===== src/rtl/rgb_pwm_decoder_if.sv =====
// rgb_pwm_decoder_if: PWM input lines plus the recovered-code outputs of
// rgb_pwm_decoder.
//   RGB       - PWM inputs, RGB[0]=R, RGB[1]=G, RGB[2]=B (source -> decoder)
//   SW        - recovered 6-bit code, 2 bits per colour (decoder -> sink)
//   win_valid - one-cycle pulse per completed measurement window
//   locked    - SW agrees with the two most recent windows
// master: the side that drives the PWM lines and observes the code.
// slave : the decoder itself.
interface rgb_pwm_decoder_if;
  logic [2:0] RGB;
  logic [5:0] SW;
  logic       win_valid;
  logic       locked;

  modport master (output RGB, input SW, win_valid, locked);
  modport slave  (input RGB, output SW, win_valid, locked);
endinterface


===== src/rtl/rgb_pwm_decoder.sv =====
// rgb_pwm_decoder: recovers the 2-bit-per-colour duty code from three PWM
// lines. High time is measured per channel over fixed windows of PERIOD
// clocks, quantised to 4 levels, and published once two consecutive
// windows agree.
//   clock - system clock
//   reset - synchronous, active-high
//   bus   - rgb_pwm_decoder_if.slave (RGB in; SW, win_valid, locked out)
// All outputs are registered; there is no combinational path from RGB.

// Per-channel high-time counter and quantiser.
//   pwm     - one PWM line
//   end_win - window counter is at PERIOD-1 this cycle
//   code    - quantised duty of the window that ends this cycle (only
//             meaningful while end_win is high)
module rgb_pwm_chan #(
  parameter int PERIOD = 3125,
  parameter int CW     = $clog2(PERIOD+1)
) (
  input  logic       clock,
  input  logic       reset,
  input  logic       pwm,
  input  logic       end_win,
  output logic [1:0] code
);
  localparam logic [CW-1:0] T1 = CW'(PERIOD/8);
  localparam logic [CW-1:0] T2 = CW'((3*PERIOD)/8);
  localparam logic [CW-1:0] T3 = CW'((5*PERIOD)/8);

  logic [CW-1:0] hi;
  logic [CW-1:0] h;

  // h includes the current sample so the last cycle of a window counts;
  // CW holds PERIOD itself, so a 100% window cannot overflow.
  assign h = hi + CW'(pwm);

  always_comb begin
    if      (h < T1) code = 2'd0;
    else if (h < T2) code = 2'd1;
    else if (h < T3) code = 2'd2;
    else             code = 2'd3;
  end

  always_ff @(posedge clock) begin
    if (reset)        hi <= '0;
    else if (end_win) hi <= '0;
    else              hi <= h;
  end
endmodule

module rgb_pwm_decoder #(
  parameter int PERIOD = 3125,
  localparam int CW    = $clog2(PERIOD+1)
) (
  input logic         clock,
  input logic         reset,
  rgb_pwm_decoder_if.slave bus
);
  localparam int NUM_LANES = 3;

  localparam logic [1:0] ACQ     = 2'd0;
  localparam logic [1:0] CONFIRM = 2'd1;
  localparam logic [1:0] LOCK    = 2'd2;

  logic [CW-1:0]                cnt;
  logic                         end_win;
  logic [NUM_LANES-1:0][1:0]    code;
  logic [5:0]                   new_code;
  logic [5:0]                   cand;
  logic [1:0]                   state;

  assign end_win  = (cnt == CW'(PERIOD-1));
  assign new_code = code;   // lane 0 (R) lands in [1:0]

  genvar g;
  generate
    for (g = 0; g < NUM_LANES; g++) begin : g_lane
      rgb_pwm_chan #(.PERIOD(PERIOD), .CW(CW)) u_chan (
        .clock   (clock),
        .reset   (reset),
        .pwm     (bus.RGB[g]),
        .end_win (end_win),
        .code    (code[g])
      );
    end
  endgenerate

  always_ff @(posedge clock) begin
    if (reset) begin
      cnt           <= '0;
      state         <= ACQ;
      cand          <= '0;
      bus.SW        <= '0;
      bus.locked    <= 1'b0;
      bus.win_valid <= 1'b0;
    end else begin
      bus.win_valid <= end_win;
      cnt           <= end_win ? '0 : cnt + CW'(1);
      if (end_win) begin
        case (state)
          ACQ: begin
            cand  <= new_code;
            state <= CONFIRM;
          end
          CONFIRM: begin
            if (new_code == cand) begin
              bus.SW     <= new_code;
              bus.locked <= 1'b1;
              state      <= LOCK;
            end else begin
              cand <= new_code;
            end
          end
          LOCK: begin
            // A single disagreeing window drops lock but keeps the last
            // good code on SW until a new value is confirmed.
            if (new_code != bus.SW) begin
              cand       <= new_code;
              bus.locked <= 1'b0;
              state      <= CONFIRM;
            end
          end
          default: state <= ACQ;
        endcase
      end
    end
  end
endmodule


===== src/flat_wrapper.sv =====
// flat-port wrapper written by rule: the top's interface ports become plain ports
module rgb_pwm_decoder_flat 
#(
  parameter int PERIOD = 3125,
  localparam int CW    = $clog2(PERIOD+1)
)
  (clock, reset, bus_RGB, bus_SW, bus_win_valid, bus_locked);
  rgb_pwm_decoder_if bus_i ();
  input logic clock;
  input logic reset;
  input wire logic [$bits(bus_i.RGB)-1:0] bus_RGB;
  output wire logic [$bits(bus_i.SW)-1:0] bus_SW;
  output wire logic [$bits(bus_i.win_valid)-1:0] bus_win_valid;
  output wire logic [$bits(bus_i.locked)-1:0] bus_locked;
  assign bus_i.RGB = bus_RGB;
  assign bus_SW = bus_i.SW;
  assign bus_win_valid = bus_i.win_valid;
  assign bus_locked = bus_i.locked;
  rgb_pwm_decoder #(.PERIOD(PERIOD)) u_core (.clock(clock), .reset(reset), .bus(bus_i));
endmodule

===== config.mk =====
export PLATFORM = asap7
export DESIGN_NAME = rgb_pwm_decoder_flat
export DESIGN_NICKNAME = d
export VERILOG_FILES = /design/src/rtl/rgb_pwm_decoder_if.sv /design/src/rtl/rgb_pwm_decoder.sv /design/src/flat_wrapper.sv
export SDC_FILE = /design/constraint.sdc
export NUM_CORES = 1
export LEC_CHECK = 0
export BUFFER_PORTS_ARGS = -buffer_cell BUFx2_ASAP7_75t_R
export CORE_MARGIN = 1
export CORE_UTILIZATION = 30
export CORNER = TC
export CTS_BUF_LIST = BUFx2_ASAP7_75t_R
export DETAILED_ROUTE_END_ITERATION = 16
export HOLD_SLACK_MARGIN = 10.0
export SLEW_MARGIN = 15
export SYNTH_ARGS = -nofsm -noshare
export SYNTH_HDL_FRONTEND = slang
export SYNTH_HIERARCHICAL = 1
export SYNTH_MINIMUM_KEEP_SIZE = 0
export SYNTH_SLANG_ARGS = --single-unit

===== constraint.sdc =====
# times in ps, capacitances in fF
create_clock -name clock -period 1460 [get_ports clock]
set_input_delay 292 -clock clock [delete_from_list [all_inputs] [get_ports clock]]
set_output_delay 292 -clock clock [all_outputs]
set_load 2 [all_outputs]

==> results of run 1 <==
[power by group through the flow]
stage	Combinational [W]	Clock [W]	Sequential [W]
floorplan	0.00000416	0	0.0000551
global placement	0.00000386	0	0.0000557
detailed placement	0.00000388	0	0.0000557
CTS	0.00000388	0.0000281	0.0000534
global route	0.00000409	0.0000299	0.0000534
finish	0.00000387	0.0000275	0.0000534
[worst min-delay path by stage]
stage,end,from,cells after the start
detailed placement,u_core/bus.locked,u_core/bus.locked,1
global route,u_core/bus.locked,u_core/bus.locked,1
CTS,u_core/bus.locked,u_core/bus.locked,1
global placement,u_core/bus.locked,u_core/bus.locked,1
floorplan,u_core/bus.locked,u_core/bus.locked,1
finish,u_core/bus.locked,u_core/bus.locked,1
[routing by layer]
metal / global-route usage, % / share of wire, % / vias to the layer above
M1: - / - / 1421
M2: 10.94 / 46 / 1878
M3: 7.874 / 45 / 118
M4: 1.615 / 6.0 / 17
M5: 1.877 / 2.8 / 0
M6: 0 / 0 / 0
M7: 0 / 0 / -
[through the flow]
stage | total power (W) | hold WS (ps) | setup slack, ps | cells | instance area (um^2)
2_1_floorplan | 0.00005929 | 56.53 | 779.2 | 404 | 52.50
4_1_cts | 0.00008531 | 58.94 | 778.2 | 509 | 55.49
3_5_place_dp | 0.00005956 | 59.55 | 710.0 | 493 | 54.37
5_1_grt | 0.00008738 | 61.79 | 765.4 | 509 | 55.49
3_3_place_gp | 0.00005952 | 58.69 | 715.3 | 493 | 54.37
6_report | 0.00008474 | 59.51 | 771.1 | 509 | 55.49
[sequential cells by signal (all words and copies together), names as in the netlist]
register / count
u_core/bus.SW: 6
u_core/bus.locked: 1
u_core/bus.win_valid: 1
u_core/cand: 6
u_core/cnt: 12
u_core/g_lane.u_chan/hi: 36
u_core/state: 2
[cells by family after synthesis]
logic type,after synthesis,synth area share (%)
buffers and inverters,52,6.276
AND/OR/NAND/NOR,187,33.32
flip-flops,64,35.55
AO/OA/AOI/OAI,78,17.75
XOR/XNOR,23,7.109
[area by class of cell]
| type | instances | area share, % |
|---|---|---|
| flip-flops and latches | 64 | 33.63 |
| clock inverters | 4 | 0.4467 |
| clock buffers | 12 | 1.576 |
| repair buffers | 12 | 1.576 |
| inverters | 33 | 2.680 |
| well taps | 96 | 5.045 |
| multi-input cells | 288 | 55.04 |
[cells in the final DEF (no fill, tap or decap), types with 10 or more instances in the layout]
cell,instances
AO21x1,20
OR3x1,22
INVx1,30
NOR2x1,13
XOR2x2,12
BUFx2,24
AND3x1,36
OR4x1,20
OA21x2,15
OA211x2,10
AOI211x1,13
NAND2x1,29
OAI21x1,11
OR2x2,10
AND2x2,33
DFFHQNx1,64
==> metrics.yaml, run 1 <==
status: "finished clean"
startpoint: "bus_RGB[1]"
timing.fmax_mhz: 1452
ir_worst_vdd_uv: 300.4
finish.utilization_pct: 32.50
period_needed_ps: 688.9
synth-seq-area-share_pct: 35.55
core_um2: 170.8
grtUsageTotal_pct: 4.525
rrSetupSlack_ps: 912
synth_area_leaders: "DFFHQNx1 36%, AND3x1 6.0%, AND2x2 5.5%"
dr_wl_m3_um: 370
multi_input_area_um2: 30.55
htreeDepth: 3
drv_cap: 0
required_ps: 1517
slowest_delay_ps: 71
num_rows: 48
syn_avg_cell_area_um2: 0.1300
grt_overflow: 0
first_pass_iters: 4
holdCritPathClass: "reg -> reg"
internal-power_w: 0.00006291
path_clk_slew_ps: 31
synth-seq-cells: 64
routedWlPerCell_um: 1.607
drt-initial-drc-count: 69
routed_wl_um: 818
fin_nets: 413
synth-async-reset-ratio_pct: 0
ant_nets: 0
cts_resized: 0
cp.depth: 12
cts_tree: "done"
clkPwrFrac_pct: 32.4
place_congestion: 0.5428
cp_max_fo: 10
synth_top_flop_cell: "DFFHQNx1"
switching_share_pct: 25.70
path_cells: "BUFx2 -> INVx2 -> OR4x1 -> NOR2x1 -> XNOR2x2 -> OR4x1 -> OA21x2 -> XNOR2x1 -> OR5x1 -> OR4x1 -> NAND3x2 -> AOI211x1"
n_antenna_cell: 0
ys_types: 35
synth_common_cells: "64 x DFFHQNx1, 36 x AND3x1, 33 x AND2x2"
cts_hold_buf: 0
seqPwrFrac_pct: 63.0
crit_path_end_kind: "register"
synth.most_common_cell: "DFFHQNx1"
switchingPower_w: 0.00002178
power_density_mw_per_mm2: 1527
critPathTopFamily: "simple AND/OR/NAND/NOR gates"
endpoint: "u_core/cand[5]"
cp_num_buf_inv: 2
die_area_um2: 231.9
finalSetupTns_ps: 0
syn_inst: 404
synth_area_um2: 52.50
slew_violations: 0
clk_path_buf_depth: 2
arrival_ps: 746
slew_headroom_pct: 56.61
rsz0062_at_grt: "no"
port_buffers: 12
cpMaxStageDelayCell: "OR4x1"
period_share_pct: 47.18
drc_errors: 0
grt_start_max_net_pins: 16
r2r_cells: 11
drive_gt1_share_pct: 30.51
grt_pass1_wl_um: 1387
wl_m4_um: 49
yosysTopAreaCellShare_pct: 35.55
leakagePower_nw: 52.87
clk_latency_ps: 66
nFillCells: 775
die_h_um: 15.23
routed-via-count: 3434
start_util_pct: 30.75
drt-m2-wl_um: 374
fin_skew_ps: 7.421
cts-root-buf: "BUFx2"
hpwl_um: 583.4
post-cts-setup-buffers: 0
numCtsBuffers: 9
ys_warn_count: 36
pin_count: 13
cp-start-kind: "input pin"
setup_viol: 0
area_delta_synth_final_pct: 5.692
reg2reg_from: "u_core/g_lane[1].u_chan/hi[5]"
die_x_um: 15.23
regToRegEndpoint: "u_core/cand[5]"
worst_pin_slew_ps: 138.9
grt_pass1_vias: 3106
yosysTopAreaCell: "DFFHQNx1"
syn-num-nets: 409
crit_top_cell: "OR4x1"
crit_type: "in -> reg"
finalHoldViolCount: 0
viasPerCell: 6.747
regArea_um2: 18.66
comb_power_share_pct: 4.6
cts.sinks: 64
Note: power is estimated with default switching activity, not from simulation.
==> run 2: changes to the inputs <==
Clock period 1460 ps to 560 ps, I/O delays scaled along.
==> run 2 against run 1 <==
Effect of this change: die area unchanged; sequential share of layout area decreased by 0.17 points; design area increased by 0.50%; via count decreased by 1.7%; global-route usage increased by 0.19 points; first-iteration DRC count increased by 41%; register-to-register slack got worse by 880 ps; clock power increased to 2.6 times the previous value; core utilization increased by 0.16 points; wire length increased by 2.4%.
==> metrics.yaml, run 2 (synthesis results as in run 1) <==
routed_wl_um: 838  # was 818 um
cp-start-kind: "register"  # was input pin
grt_pass1_vias: 3125  # was 3106
pre_cts_ws_ps: 8.650  # was 710.0 ps
post-cts-setup-buffers: 0  # unchanged
path_cells: "OR4x1 -> OR4x1 -> NOR2x1 -> XNOR2x2 -> OR4x1 -> OA21x2 -> XNOR2x1 -> OR5x1 -> OR4x1 -> NAND3x2 -> AOI211x1"  # was BUFx2 -> INVx2 -> OR4x1 -> NOR2x1 -> XNOR2x2 -> OR4x1 -> OA21x2 -> XNOR2x1 -> OR5x1 -> OR4x1 -> NAND3x2 -> AOI211x1
cts.sinks: 64  # unchanged
dpl.cell_count: 496  # was 493
drt-initial-drc-count: 97  # was 69
grt_start_max_net_pins: 16  # unchanged
holdCritPathClass: "reg -> reg"  # unchanged
power_density_mw_per_mm2: 3963  # was 1527 mW/mm^2
ir_worst_vdd_uv: 884.7  # was 300.4 uV
r2r_cells: 11  # unchanged
slowest_delay_ps: 75  # was 71 ps
slew_headroom_pct: 58.43  # was 56.61%
fin_skew_ps: 7.017  # was 7.421 ps
setup_viol: 0  # unchanged
cts_resized: 0  # unchanged
arrival_ps: 584  # was 746 ps
pin_count: 13  # unchanged
regToRegEndpoint: "u_core/cand[5]"  # unchanged
finalHoldViolCount: 0  # unchanged
cts-root-buf: "BUFx2"  # unchanged
crit_path_end_kind: "register"  # unchanged
grt_pass1_wl_um: 1422  # was 1387 um
clk_latency_ps: 65  # was 66 ps
finalSetupTns_ps: 0  # unchanged
num_rows: 48  # unchanged
port_buffers: 12  # unchanged
reg2reg_from: "u_core/g_lane[1].u_chan/hi[5]"  # unchanged
layout_commonest_cell: "DFFHQNx1"  # unchanged
routedWlPerCell_um: 1.637  # was 1.607 um
instances_no_fill: 512  # was 509
rsz0062_at_grt: "no"  # unchanged
clk_path_buf_depth: 2  # unchanged
routed-via-count: 3374  # was 3434
leakagePower_nw: 53.52  # was 52.87 nW
holdWs_ps: 59.30  # was 59.51 ps
worstHoldStart: "u_core/bus.locked"  # unchanged
period_share_pct: 94.13
n_antenna_cell: 0  # unchanged
total_power_w: 0.0002210  # was 0.00008474 W
cp_max_fo: 10  # unchanged
die_h_um: 15.23  # unchanged
timing.fmax_mhz: 1897
drive_gt1_share_pct: 31.01  # was 30.51%
place_congestion: 0.5675  # was 0.5428
cts_tree: "done"  # unchanged
fin_nets: 416  # was 413
regMostFlops: "u_core/g_lane.u_chan/hi"  # unchanged
rrSetupSlack_ps: 33  # was 912 ps
grt_overflow: 0  # unchanged
htreeDepth: 3  # unchanged
period_needed_ps: 527.1
status: "finished clean"  # unchanged
layout_common_cells: "64 x DFFHQNx1, 36 x AND3x1, 33 x AND2x2, 30 x INVx1, 29 x NAND2x1"  # unchanged
first_pass_iters: 4  # unchanged
path_clk_slew_ps: 34  # was 31 ps
holdPathEnd: "u_core/bus.locked"  # unchanged
worst_pin_slew_ps: 133.0  # was 138.9 ps
drc_errors: 0  # unchanged
worstHoldPathCells: 1  # unchanged
drv_cap: 0  # unchanged
ant_nets: 0  # unchanged
grtUsageTotal_pct: 4.714  # was 4.525%
numCtsBuffers: 9  # unchanged
crit_type: "reg -> reg"  # was in -> reg
slew_violations: 0  # unchanged
reg_top3: "u_core/g_lane.u_chan/hi x36, u_core/cnt x12"  # unchanged
required_ps: 617  # was 1517 ps
setup_slack_ps: 32.85  # was 771.1 ps
hpwl_um: 607.3  # was 583.4 um
cts_hold_buf: 0  # unchanged
largest_reg_flops: 36  # unchanged
cpMaxStageDelayCell: "DFFHQNx1"  # was OR4x1
die_x_um: 15.23  # unchanged
start_util_pct: 30.75  # unchanged
core_um2: 170.8  # unchanged
area_delta_synth_final_pct: 6.220  # was 5.692%
die_area_um2: 231.9  # unchanged
crit_top_cell: "OR4x1"  # unchanged
viasPerCell: 6.590  # was 6.747
-- run 2: cell count changes in the layout (fill, tap and decap cells not counted), sizes merged --
| cell | before | now |
|---|---|---|
| BUF | 24 | 27 |
-- run 2: through the flow --
stage	cell area (um^2)	util, %
final	55.77	32.66
after global routing	55.77	32.66
after CTS	55.77	32.66
after detailed placement	54.63	31.99
after global placement	54.63	31.99
after floorplan	52.50	-
-- run 2: metal layers --
metal,vias up,global-route usage [%],routed length (um)
M1,1427,-,-
M2,1830,11.09,364
M3,101,8.508,398
M4,16,1.632,53
M5,0,1.948,22
M6,0,0,0
M7,-,0,0
-- run 2: critical path, delay by kind of cell, from the launching register on --
kind,cells,cell delay (ps)
and+or+nand+nor,7,314
DFF,1,75
xor gates and xnor gates,2,65
AOI/OAI and AO/OA,2,62
-- run 2: worst max-delay path by stage --
stage / from / endpoint / slack (ps) / cells past startpoint
after floorplan: bus_RGB[1] / u_core/cand[0] / 59 / 13
after global placement: bus_RGB[1] / u_core/cand[2] / 10 / 12
after detailed placement: bus_RGB[1] / u_core/cand[2] / 9 / 12
after CTS: u_core/g_lane[1].u_chan/hi[5] / u_core/cand[2] / 34 / 11
final: u_core/g_lane[1].u_chan/hi[5] / u_core/cand[5] / 33 / 11
after global routing: u_core/g_lane[2].u_chan/hi[5] / u_core/cand[5] / 17 / 11
-- run 2: area by class of cell --
cell class              instances  area, um^2
flip-flops and latches         64       18.66
well taps                      96       2.799
repair buffers                 15       1.137
fillers                       806       115.0
clock inverters                 4      0.2624
inverters                      33       1.487
clock buffers                  12      0.8748
multi-input cells             288       30.55
-- run 2: power breakdown --
part	internal, W	switching (W)	leakage [nW]
registers	0.000136	0.00000301	14.1
logic	0.00000465	0.00000538	38.4
clock network	0.0000234	0.0000485	1.07
total	0.000164	0.0000568	53.5
